## src/rtl/serial_tx_arbiter.sv

```systemverilog
// rtl/serial_tx_arbiter.sv - round-robin two-source byte arbiter with lock/burst hold for usb_serial TX
module serial_tx_arbiter #(
  parameter int unsigned MAX_BURST = 16
) (
  input  logic       clk,
  input  logic       reset,
  input  logic       a_strobe,
  input  logic [7:0] a_data,
  input  logic       a_lock,
  output logic       a_ready,
  output logic       a_overrun,
  input  logic       b_strobe,
  input  logic [7:0] b_data,
  input  logic       b_lock,
  output logic       b_ready,
  output logic       b_overrun,
  input  logic       tx_ready,
  output logic       tx_strobe,
  output logic [7:0] tx_data,
  output logic       last_grant,
  output logic       hold
);

  typedef enum logic [1:0] {ST_ARB, ST_HOLD, ST_GAP} state_e;

  localparam logic [7:0] MAX_B = MAX_BURST[7:0];

  state_e          state_q, state_d;
  logic [1:0]      full_q, full_d;
  logic [1:0][7:0] data_q, data_d;
  logic [1:0]      ovr_q, ovr_d;
  logic            last_q, last_d;
  logic            lock_q, lock_d;
  logic [7:0]      burst_q, burst_d;
  logic            tx_strobe_q, tx_strobe_d;
  logic [7:0]      tx_data_q, tx_data_d;

  logic            issue;
  logic            issue_sel;
  logic [1:0]      strobe_in;
  logic [1:0]      lock_in;
  logic            owner_full, other_full, owner_lock;

  assign strobe_in  = {b_strobe, a_strobe};
  assign lock_in    = {b_lock, a_lock};
  assign owner_full = full_q[last_q];
  assign other_full = full_q[~last_q];
  assign owner_lock = lock_in[last_q];

  always_ff @(posedge clk) begin
    if (reset) begin
      state_q <= ST_ARB;
    end else begin
      state_q <= state_d;
    end
  end

  // Next state plus the issue decision; GAP never looks at tx_ready.
  always_comb begin
    state_d   = state_q;
    issue     = 1'b0;
    issue_sel = last_q;
    case (state_q)
      ST_ARB: begin
        if (tx_ready && (full_q != 2'b00)) begin
          issue     = 1'b1;
          issue_sel = (full_q == 2'b11) ? ~last_q : full_q[1];
          state_d   = ST_GAP;
        end
      end
      ST_GAP: begin
        state_d = (lock_q && ((burst_q < MAX_B) || !other_full)) ? ST_HOLD : ST_ARB;
      end
      ST_HOLD: begin
        if (!owner_lock) begin
          state_d = ST_ARB;
        end else if (other_full && (burst_q == MAX_B)) begin
          state_d = ST_ARB;
        end else if (owner_full && tx_ready) begin
          issue     = 1'b1;
          issue_sel = last_q;
          state_d   = ST_GAP;
        end
      end
      default: state_d = ST_ARB;
    endcase
  end

  always_comb begin
    hold       = (state_q == ST_HOLD);
    a_ready    = ~full_q[0];
    b_ready    = ~full_q[1];
    a_overrun  = ovr_q[0];
    b_overrun  = ovr_q[1];
    tx_strobe  = tx_strobe_q;
    tx_data    = tx_data_q;
    last_grant = last_q;
  end

  always_comb begin
    full_d      = full_q;
    data_d      = data_q;
    last_d      = last_q;
    lock_d      = lock_q;
    burst_d     = burst_q;
    tx_strobe_d = issue;
    tx_data_d   = tx_data_q;
    if (issue) begin
      tx_data_d         = data_q[issue_sel];
      full_d[issue_sel] = 1'b0;
      last_d            = issue_sel;
      lock_d            = lock_in[issue_sel];
      if (issue_sel == last_q) begin
        burst_d = (burst_q >= MAX_B) ? MAX_B : burst_q + 8'd1;
      end else begin
        burst_d = 8'd1;
      end
    end
    // A strobe into a full register (including the drain cycle) is dropped.
    ovr_d = strobe_in & full_q;
    if (a_strobe && !full_q[0]) begin
      full_d[0] = 1'b1;
      data_d[0] = a_data;
    end
    if (b_strobe && !full_q[1]) begin
      full_d[1] = 1'b1;
      data_d[1] = b_data;
    end
  end

  always_ff @(posedge clk) begin
    if (reset) begin
      full_q      <= 2'b00;
      data_q      <= '0;
      ovr_q       <= 2'b00;
      last_q      <= 1'b1;
      lock_q      <= 1'b0;
      burst_q     <= 8'd0;
      tx_strobe_q <= 1'b0;
      tx_data_q   <= 8'd0;
    end else begin
      full_q      <= full_d;
      data_q      <= data_d;
      ovr_q       <= ovr_d;
      last_q      <= last_d;
      lock_q      <= lock_d;
      burst_q     <= burst_d;
      tx_strobe_q <= tx_strobe_d;
      tx_data_q   <= tx_data_d;
    end
  end

endmodule

```

## config.mk

```make
export PLATFORM = asap7
export DESIGN_NAME = serial_tx_arbiter
export DESIGN_NICKNAME = d
export VERILOG_FILES = /design/src/rtl/serial_tx_arbiter.sv
export SDC_FILE = /design/constraint.sdc
export NUM_CORES = 1
export LEC_CHECK = 0
export BUFFER_PORTS_ARGS = -buffer_cell BUFx2_ASAP7_75t_R
export CAP_MARGIN = 20
export CORE_ASPECT_RATIO = 1.1
export CORE_UTILIZATION = 30
export CORNER = TC
export DETAILED_ROUTE_END_ITERATION = 10
export HOLD_SLACK_MARGIN = 10.0
export MAX_ROUTING_LAYER = M5
export SLEW_MARGIN = 0
export SYNTH_ARGS = -nofsm -noshare
export SYNTH_HDL_FRONTEND = slang
export SYNTH_SLANG_ARGS = --single-unit
```

## constraint.sdc

```tcl
# times in ps, capacitances in fF
create_clock -name clk -period 480 [get_ports clk]
set_input_delay 24 -clock clk [delete_from_list [all_inputs] [get_ports clk]]
set_output_delay 24 -clock clk [all_outputs]
set_load 0.5 [all_outputs]
```

# After elaboration in Yosys (flattened, before gate mapping)
# Index checks and enable logic that the tools add are counted.
# totals
regBits	41
output_inout_bits	15
word_cells	78
inputBits	23
# classes
mux	31
n_reduce_logical	16
addsub	1
eq_ne	7
n_bitwise	6
order_cmp	6
# ops
cell	count
two-way mux 8 bit	4
two-way mux 1 bit	19
two-way mux 2 bit	5
adder 8 x 1 -> 8 bit (second input constant)	1
equality test 8 x 5 -> 1 bit (second input constant)	1
>= comparator 8 x 5 -> 1 bit (second input constant)	1
less-than comparator 8 x 5 -> 1 bit (second input constant)	1
logical AND 1 bit	7
less-than comparator 1 x 2 -> 1 bit (second input constant)	3
case mux 2 bit (3 select lines)	1
nonzero test 2 bit	3
AND 2 bit	2
equality test 2 bit (second input constant)	2
!= test 4 x 2 -> 1 bit (second input constant)	1
zero test 1 bit	3
NOT 1 bit	3
equality test 2 x 1 -> 1 bit (second input constant)	1
zero test 2 bit	1
!= test 2 bit (second input constant)	1
NOT 2 bit	1
case mux 1 bit (2 select lines)	1
AND reduction 2 bit	1
demux 1 bit (select 1 bit)	1
equality test 1 bit	1
2 further kinds	2

# Logic depth before layout (Yosys ltp)
# Gate-level depths: netlist of the first run.
# logic_depth
word_depth	12
mapped_depth	8
depth_no_buf	6

# Worst setup path after synthesis of the first run
# Ideal clock, no wire load.
# synth_path
kind	flip-flop to flip-flop
startpoint	register full_q[0]
endpoint	register burst_q[4]
required_ps	458.6
path_buffers	1
period_less_slack_ps	280.3
arrival_ps	258.9
slack_ps	199.7
path_stages_with_launch	8
setup_time_ps	21.4
cell_sequence	DFFHQNx1 -> INVx1 -> OA211x2 -> AO221x1 -> OA21x2 -> BUFx6f -> OR3x1 -> AOI211x1
# synth_via
elab_chain_cells	7
elab_cells_between_ends	19
classes_between	eq/ne: 2; mux: 13; reduce/logical: 4
# synth_lines
element	line_no	rtl
start: declaration	29	logic [1:0] full_q, full_d;
start signal: assignment	142	full_q <= full_d;
two-way mux 1 bit (not written as such) (2 in a row)	46	assign owner_full = full_q[last_q];
logical AND 1 bit	79	end else if (owner_full && tx_ready) begin
two-way mux 1 bit	79	
two-way mux 1 bit	77	end else if (other_full && (burst_q == MAX_B)) begin
two-way mux 1 bit	75	if (!owner_lock) begin
case mux 1 bit (2 select lines)	63	case (state_q)
end signal: assignment	147	burst_q <= burst_d;
end: declaration	34	logic [7:0] burst_q, burst_d;
# Several ways; a longest one is shown, not always the timed one. The select of a mux whose other input is x is not followed.
# A chain may end at the register's enable or synchronous reset.

# Worst setup path in the final report of the first run
# layout_path
startpoint	register last_q (netlist: last_grant)
endpoint	register burst_q[2]
# layout_via
elab_chain_cells	7
elab_cells_between_ends	18
classes_between	eq/ne: 1; mux: 14; bitwise: 1; reduce/logical: 2
# layout_lines
element	line_no	rtl
start: declaration	32	logic last_q, last_d;
start signal: assignment	145	last_q <= last_d;
two-way mux 1 bit (not written as such) (2 in a row)	46	
logical AND 1 bit	79	
two-way mux 1 bit	79	
two-way mux 1 bit	77	
two-way mux 1 bit	75	
case mux 1 bit (2 select lines)	63	
# Several ways; a longest one is shown, not always the timed one. The select of a mux whose other input is x is not followed.

==> run summary, run 1 <==
CTS sink count - 38
Final wirelength - 540 um
Top-area cell type share of the netlist area - 38.3%
Mapped cell area - 28.9 um^2
DR iter-0 viols - 100
Dpl cells - 336
Share of layout cells above drive strength 1 - 39.5%
Die height - 12.3 um
H-tree depth - 2
Reg area - 11.1 um^2
Data arrival time of the worst path - 400 ps
Boundary Pins - 38
Maximum VDD drop - 0.00179 V
Routed via count - 2100
Clk slew on worst S/H paths - 35 ps
Clock share of power - 25.5%
CTS root buffer - BUFx2
Antenna Nets Post-Route - 0
CTS tree - done
Total power - 0.000230 W
Design area - 34.9 um^2
Max-Cap Viols - 0
CP Launch Type - flop
Worst-Skew Late Latency - 54 ps
Routed wire length per instance - 1.48 um
Pwr dens - 6580 mW/mm^2
Placed inst area - 32.5 um^2
Seq pwr share - 48.8%
Post-Syn Nets - 261
DPL Wire Length - 381 um
Leak - 27.9 nW
Via/cell ratio - 5.75
Worst slew margin - 40.9%
Min cycle time layout - 346 ps
NetSw - 0.0000663 W
Setup violators final - 0
Non-filler cells, final - 365
Fmax - 2890 MHz
Yosys cell types - 26
Max Used Layer - M5
Layout net count - 314
CTS buffer count - 5
Sequential area share after synthesis - 38.3%
Synth Register Bits - 38
Fin crit share - 72.2%
Multi-input gate area - 15.0 um^2
Worst-Margin Slew - 189 ps
Internal - 0.000163 W
M3 Wirelength - 249 um
Endpoints failing hold - 0
Total Routing Usage GR - 6.43%
Max Slew Vio Count - 0
Die ar. - 140 um^2
Top cells by area, synth - DFFHQNx1, NAND2x1, OA211x2
First-pass GRT wire length - 892 um
Element type at the critical path end - flop
Comb power frac - 25.7%
Maximum buffer depth of the clock tree - 2
Total congestion overflow - 0
RSZ-0062 raised after global routing - false
CP Max Fanout - 29
Clk_skew - 6.03 ps
Core area - 92.8 um^2
Sw frac - 28.9%
M4 wire len - 28 um
PortBufs - 37
Min-delay worst type - primary input to flop
Drt drc - 0
Fill cells - 489
Area growth syn-to-layout - 20.8%
ANT cells - 0
Starting Density - 31.2%
WL M2 - 239 um
Drt first pass iters - 4
Largest net degree at the start of global routing - 35
Final setup TNS - 0 ps
Die X - 11.4 um
Syn avg cell area - 0.121 um^2
Setup CP Type - flop to flop
Synth area leader - DFFHQNx1
Num rows - 37
Post-CTS Resized - 0
Number of global-route vias before repair - 2040
Synthesis Warnings - 1
WP data required - 534 ps
Post-Synthesis Cells - 238
Global placer's final weighted congestion - 0.552
Status - complete, no violations
[per-stage QoR]
stage,util [%],hold WS (ps),setup slack [ps]
2_1_floorplan,-,26.6,200
3_3_place_gp,35.1,47.9,141
3_5_place_dp,35.1,47.6,137
4_1_cts,37.6,11.5,134
5_1_grt,37.6,11.0,120
6_report,37.6,14.4,134
[layer usage]
| metal | vias up | global-route usage (%) |
|---|---|---|
| M4 | 23 | 1.33 |
| M3 | 86 | 9.56 |
| M6 | 0 | - |
| M1 | 903 | - |
| M5 | 0 | 1.82 |
| M2 | 1088 | 11.4 |
| M7 | - | - |
[layout make-up]
| cell class | instances | area share (%) |
|---|---|---|
| clock buffers | 7 | 2.21 |
| inverters | 33 | 4.22 |
| multi-input cells | 153 | 43.1 |
| flip-flops and latches | 38 | 31.7 |
| well taps | 74 | 6.18 |
| repair buffers | 60 | 12.6 |
[registers in the layout, indices dropped and copies added (netlist names)]
name,count
ovr_q,2
lock_q,1
full_q,2
burst_q,5
tx_data,8
state_q,2
last_grant,1
tx_strobe,1
data_q,16
[cell families after synthesis]
logic type | count (synthesis) | share of synthesized area [%]
flip-flops | 38 | 38.3
AO/OA/AOI/OAI | 64 | 24.3
buffers and inverters | 47 | 9.63
AND/OR/NAND/NOR | 89 | 27.8
[worst max-delay path, stage by stage (launching register included)]
cell      delay (ps)
DFFHQNx1          88
BUFx3             47
NOR2x1            18
AO21x1            29
NAND2x1           12
OA21x2            71
NOR3x1            41
AO32x1            40
[cell usage after synthesis, drive strengths merged]
library cell,count
AO221,1
AO32,3
AND3,3
OR3,13
NAND2,57
NOR3,1
BUF,14
OR4,1
OR2,2
NAND3,1
DFFHQN,38
OA21,7
OAI21,1
AND2,2
NOR2,7
OA211,35
AND4,2
AOI21,1
AO21,15
INV,33
AOI211,1
[placed cells by master (no fill, tap or decap)]
cell type  count
INVx3          1
AND3x1         3
INVx1         32
AND2x2         2
BUFx10         2
OR4x1          1
OAI21x1        1
AO32x1         3
BUFx2         64
OR2x2          2
DFFHQNx1      38
NAND2x1       56
OR3x1         13
NOR2x1         7
OA21x2         7
BUFx3          1
NOR3x1         1
NAND2x2        1
AOI211x1       1
AO21x1        15
OA211x2       35
AND4x1         2
AO221x1        1
AOI21x1        1
NAND3x1        1
[power by group through the flow]
stage,Clock (W),Sequential (W),Combinational [W]
after floorplan,0,0.000114,0.0000498
after global placement,0,0.000116,0.0000559
after detailed placement,0,0.000116,0.0000562
after CTS,0.0000599,0.000112,0.0000595
after global routing,0.0000620,0.000113,0.0000629
final,0.0000586,0.000112,0.0000590
[final timing paths]
path                           startpoint                      end  slack, ps  depth (start not counted)
setup reg to reg  last_grant$_SDFFE_PP1P_  burst_q[2]$_SDFFE_PP0P_        134                          7
hold / removal                  b_data[3]  data_q[11]$_SDFFE_PP0P_         14                          3
setup / recovery  last_grant$_SDFFE_PP1P_  burst_q[2]$_SDFFE_PP0P_        134                          7
hold reg to reg   burst_q[4]$_SDFFE_PP0P_  burst_q[4]$_SDFFE_PP0P_         61                          1
[what timing repair did]
item                                   CTS  global route
setup buffers                            0             0
hold buffers                            22             0
endpoints found under the hold margin   25             0
Power figures use the tool's default switching activity.
==> run 2: changes to the inputs <==
==> constraint.sdc (replaced) <==
# times in ps, capacitances in fF
create_clock -name clk -period 350 [get_ports clk]
set_input_delay 17.5 -clock clk [delete_from_list [all_inputs] [get_ports clk]]
set_output_delay 17.5 -clock clk [all_outputs]
set_load 0.5 [all_outputs]
==> run summary, run 2 (synthesis gave the netlist of run 1 again) <==
RSZ-0062 raised after global routing - false
Final setup TNS - 0 ps (unchanged)
CTS root buffer - BUFx2
Maximum VDD drop - 0.00197 V (+10%)
Drt drc - 0 (unchanged)
Post-CTS Resized - 0 (unchanged)
CTS buffer count - 5 (unchanged)
Most frequent cells in the layout - BUFx2, NAND2x1, DFFHQNx1
M2 Track Usage GR - 12.1% (+0.64 points)
Worst reg-to-reg setup slack - 22 ps (-112 ps)
CTS tree - done
Hold_ws - 14.1 ps (-0.334 ps)
Die X - 11.4 um (unchanged)
Maximum buffer depth of the clock tree - 2 (unchanged)
Total congestion overflow - 0 (unchanged)
Max FFs per register - 16 (unchanged)
Worst slew margin - 42.4% (+1.5 points)
ANT cells - 0 (unchanged)
Share of layout cells above drive strength 1 - 44.7% (+5.1 points)
Worst r2r dst - lock_q$_SDFFE_PP0P_
Min-delay worst type - primary input to flop
Total Routing Usage GR - 6.88% (+0.45 points)
Endpoints failing hold - 0 (unchanged)
CP Max Fanout - 27 (-6.9%)
Fin crit share - 93.8% (+22 points)
Layout net count - 340 (+8.3%)
Total power - 0.000319 W (+39%)
Worst r2r src - last_grant$_SDFFE_PP1P_
Worst Hold Endpoint - ovr_q[0]$_SDFF_PP0_
Non-filler cells, final - 392 (+7.4%)
Status - complete, no violations
DR iter-0 viols - 76 (-24%)
Boundary Pins - 38 (unchanged)
Setup CP Type - flop to flop
Via/cell ratio - 5.63 (-2.2%)
Worst-Margin Slew - 184 ps (-4.91 ps)
Routed wire length per instance - 1.42 um (-3.8%)
Pwr dens - 8630 mW/mm^2 (+31%)
CTS sink count - 38 (unchanged)
Max-Cap Viols - 0 (unchanged)
Clk slew on worst S/H paths - 34 ps (about the same)
Min cycle time layout - 328 ps (-17.9 ps)
Antenna Nets Post-Route - 0 (unchanged)
Min-delay src - a_strobe
Num rows - 37 (unchanged)
PortBufs - 37 (unchanged)
Worst-Skew Late Latency - 53 ps (about the same)
Hold Path Stages - 4 (+1)
Routed via count - 2205 (+5.0%)
Top reg by flops - data_q
Fmax - 3040 MHz (+5.4%)
Setup violators final - 0 (unchanged)
Number of global-route vias before repair - 2216 (+8.6%)
Area growth syn-to-layout - 27.7%
Final wirelength - 558 um (+3.3%)
CP Launch Type - flop
WP data required - 393 ps (-141 ps)
First-pass GRT wire length - 961 um (+7.7%)
Setup slack after layout - 21.5 ps (-112 ps)
Starting Density - 31.2% (unchanged)
DPL Wire Length - 395 um (+3.6%)
Max Slew Vio Count - 0 (unchanged)
Clk_skew - 5.11 ps (-0.918 ps)
Die ar. - 140 um^2 (unchanged)
Worst slack, placed - 32.7 ps (-104 ps)
H-tree depth - 2 (unchanged)
GRT Max-Usage Layer - M2
M3 Use GR - 10.2% (+0.68 points)
Drt first pass iters - 3 (-1)
Data arrival time of the worst path - 371 ps (-29 ps)
Element type at the critical path end - flop
Commonest non-fill, non-tap cell in the layout - BUFx2
Dpl cells - 341 (+1.5%)
M4 Track Usage GR - 1.54% (+0.21 points)
Die height - 12.3 um (unchanged)
R2R depth - 8 (+1)
Leak - 30.1 nW (+7.8%)
Global placer's final weighted congestion - 0.536 (-2.9%)
Largest net degree at the start of global routing - 35 (unchanged)
Core area - 92.8 um^2 (unchanged)
==> run 2: cell types whose count changed in the layout (fill, tap and decap cells not counted) <==
| cell | delta |
|---|---|
| BUFx4f | +1 |
| BUFx3 | +4 |
| BUFx2 | +22 |
| BUFx10 | -1 |
| BUFx6f | +1 |
==> run 2: area by class of cell <==
cell class,instances,area (um^2)
clock buffers,8,0.758
fillers,497,55.9
inverters,33,1.47
multi-input cells,153,15.0
flip-flops and latches,38,11.1
well taps,74,2.16
repair buffers,86,6.42
==> run 2: how the worst max path moves through the flow <==
stage          cells past startpoint               startpoint                 endpoint
5_1_grt                            8  last_grant$_SDFFE_PP1P_      lock_q$_SDFFE_PP0P_
4_1_cts                            7  last_grant$_SDFFE_PP1P_  burst_q[1]$_SDFFE_PP0P_
3_5_place_dp                       7  last_grant$_SDFFE_PP1P_  burst_q[1]$_SDFFE_PP0P_
2_1_floorplan                      7   full_q[0]$_SDFFE_PP0P_  burst_q[4]$_SDFFE_PP0P_
6_report                           8  last_grant$_SDFFE_PP1P_      lock_q$_SDFFE_PP0P_
3_3_place_gp                       7  last_grant$_SDFFE_PP1P_  burst_q[1]$_SDFFE_PP0P_
==> run 2: per-stage QoR <==
step / instance area [um^2] / util [%]
after floorplan: 28.9 / -
after global placement: 33.0 / 35.6
after detailed placement: 33.0 / 35.6
after CTS: 36.6 / 39.5
after global routing: 36.9 / 39.8
final: 36.9 / 39.8
==> run 2: power breakdown <==
group / internal [W] / leakage, nW / switching, W
combinational: 0.0000494 / 20.7 / 0.0000397
sequential: 0.000141 / 8.53 / 0.0000110
clock: 0.0000344 / 0.853 / 0.0000426
==> run 2: worst max-delay path: stages, from the launching register on <==
cell	delay, ps
DFFHQNx1	87
BUFx6f	38
INVx3	10
NAND2x1	12
AO221x1	28
OA21x2	66
AO21x1	31
OA211x2	25
BUFx2	18
==> run 2: what timing repair did <==
item                      CTS  global route
hold endpoints to repair   25             3
setup buffers               0             0
hold buffers               39             4
==> run 2: layer usage <==
metal / part of all wire [%] / wire length, um
M4: 5.9 / 33
M7: 0 / 0
M5: 4.3 / 24
M2: 43 / 238
M6: 0 / 0
M3: 47 / 261
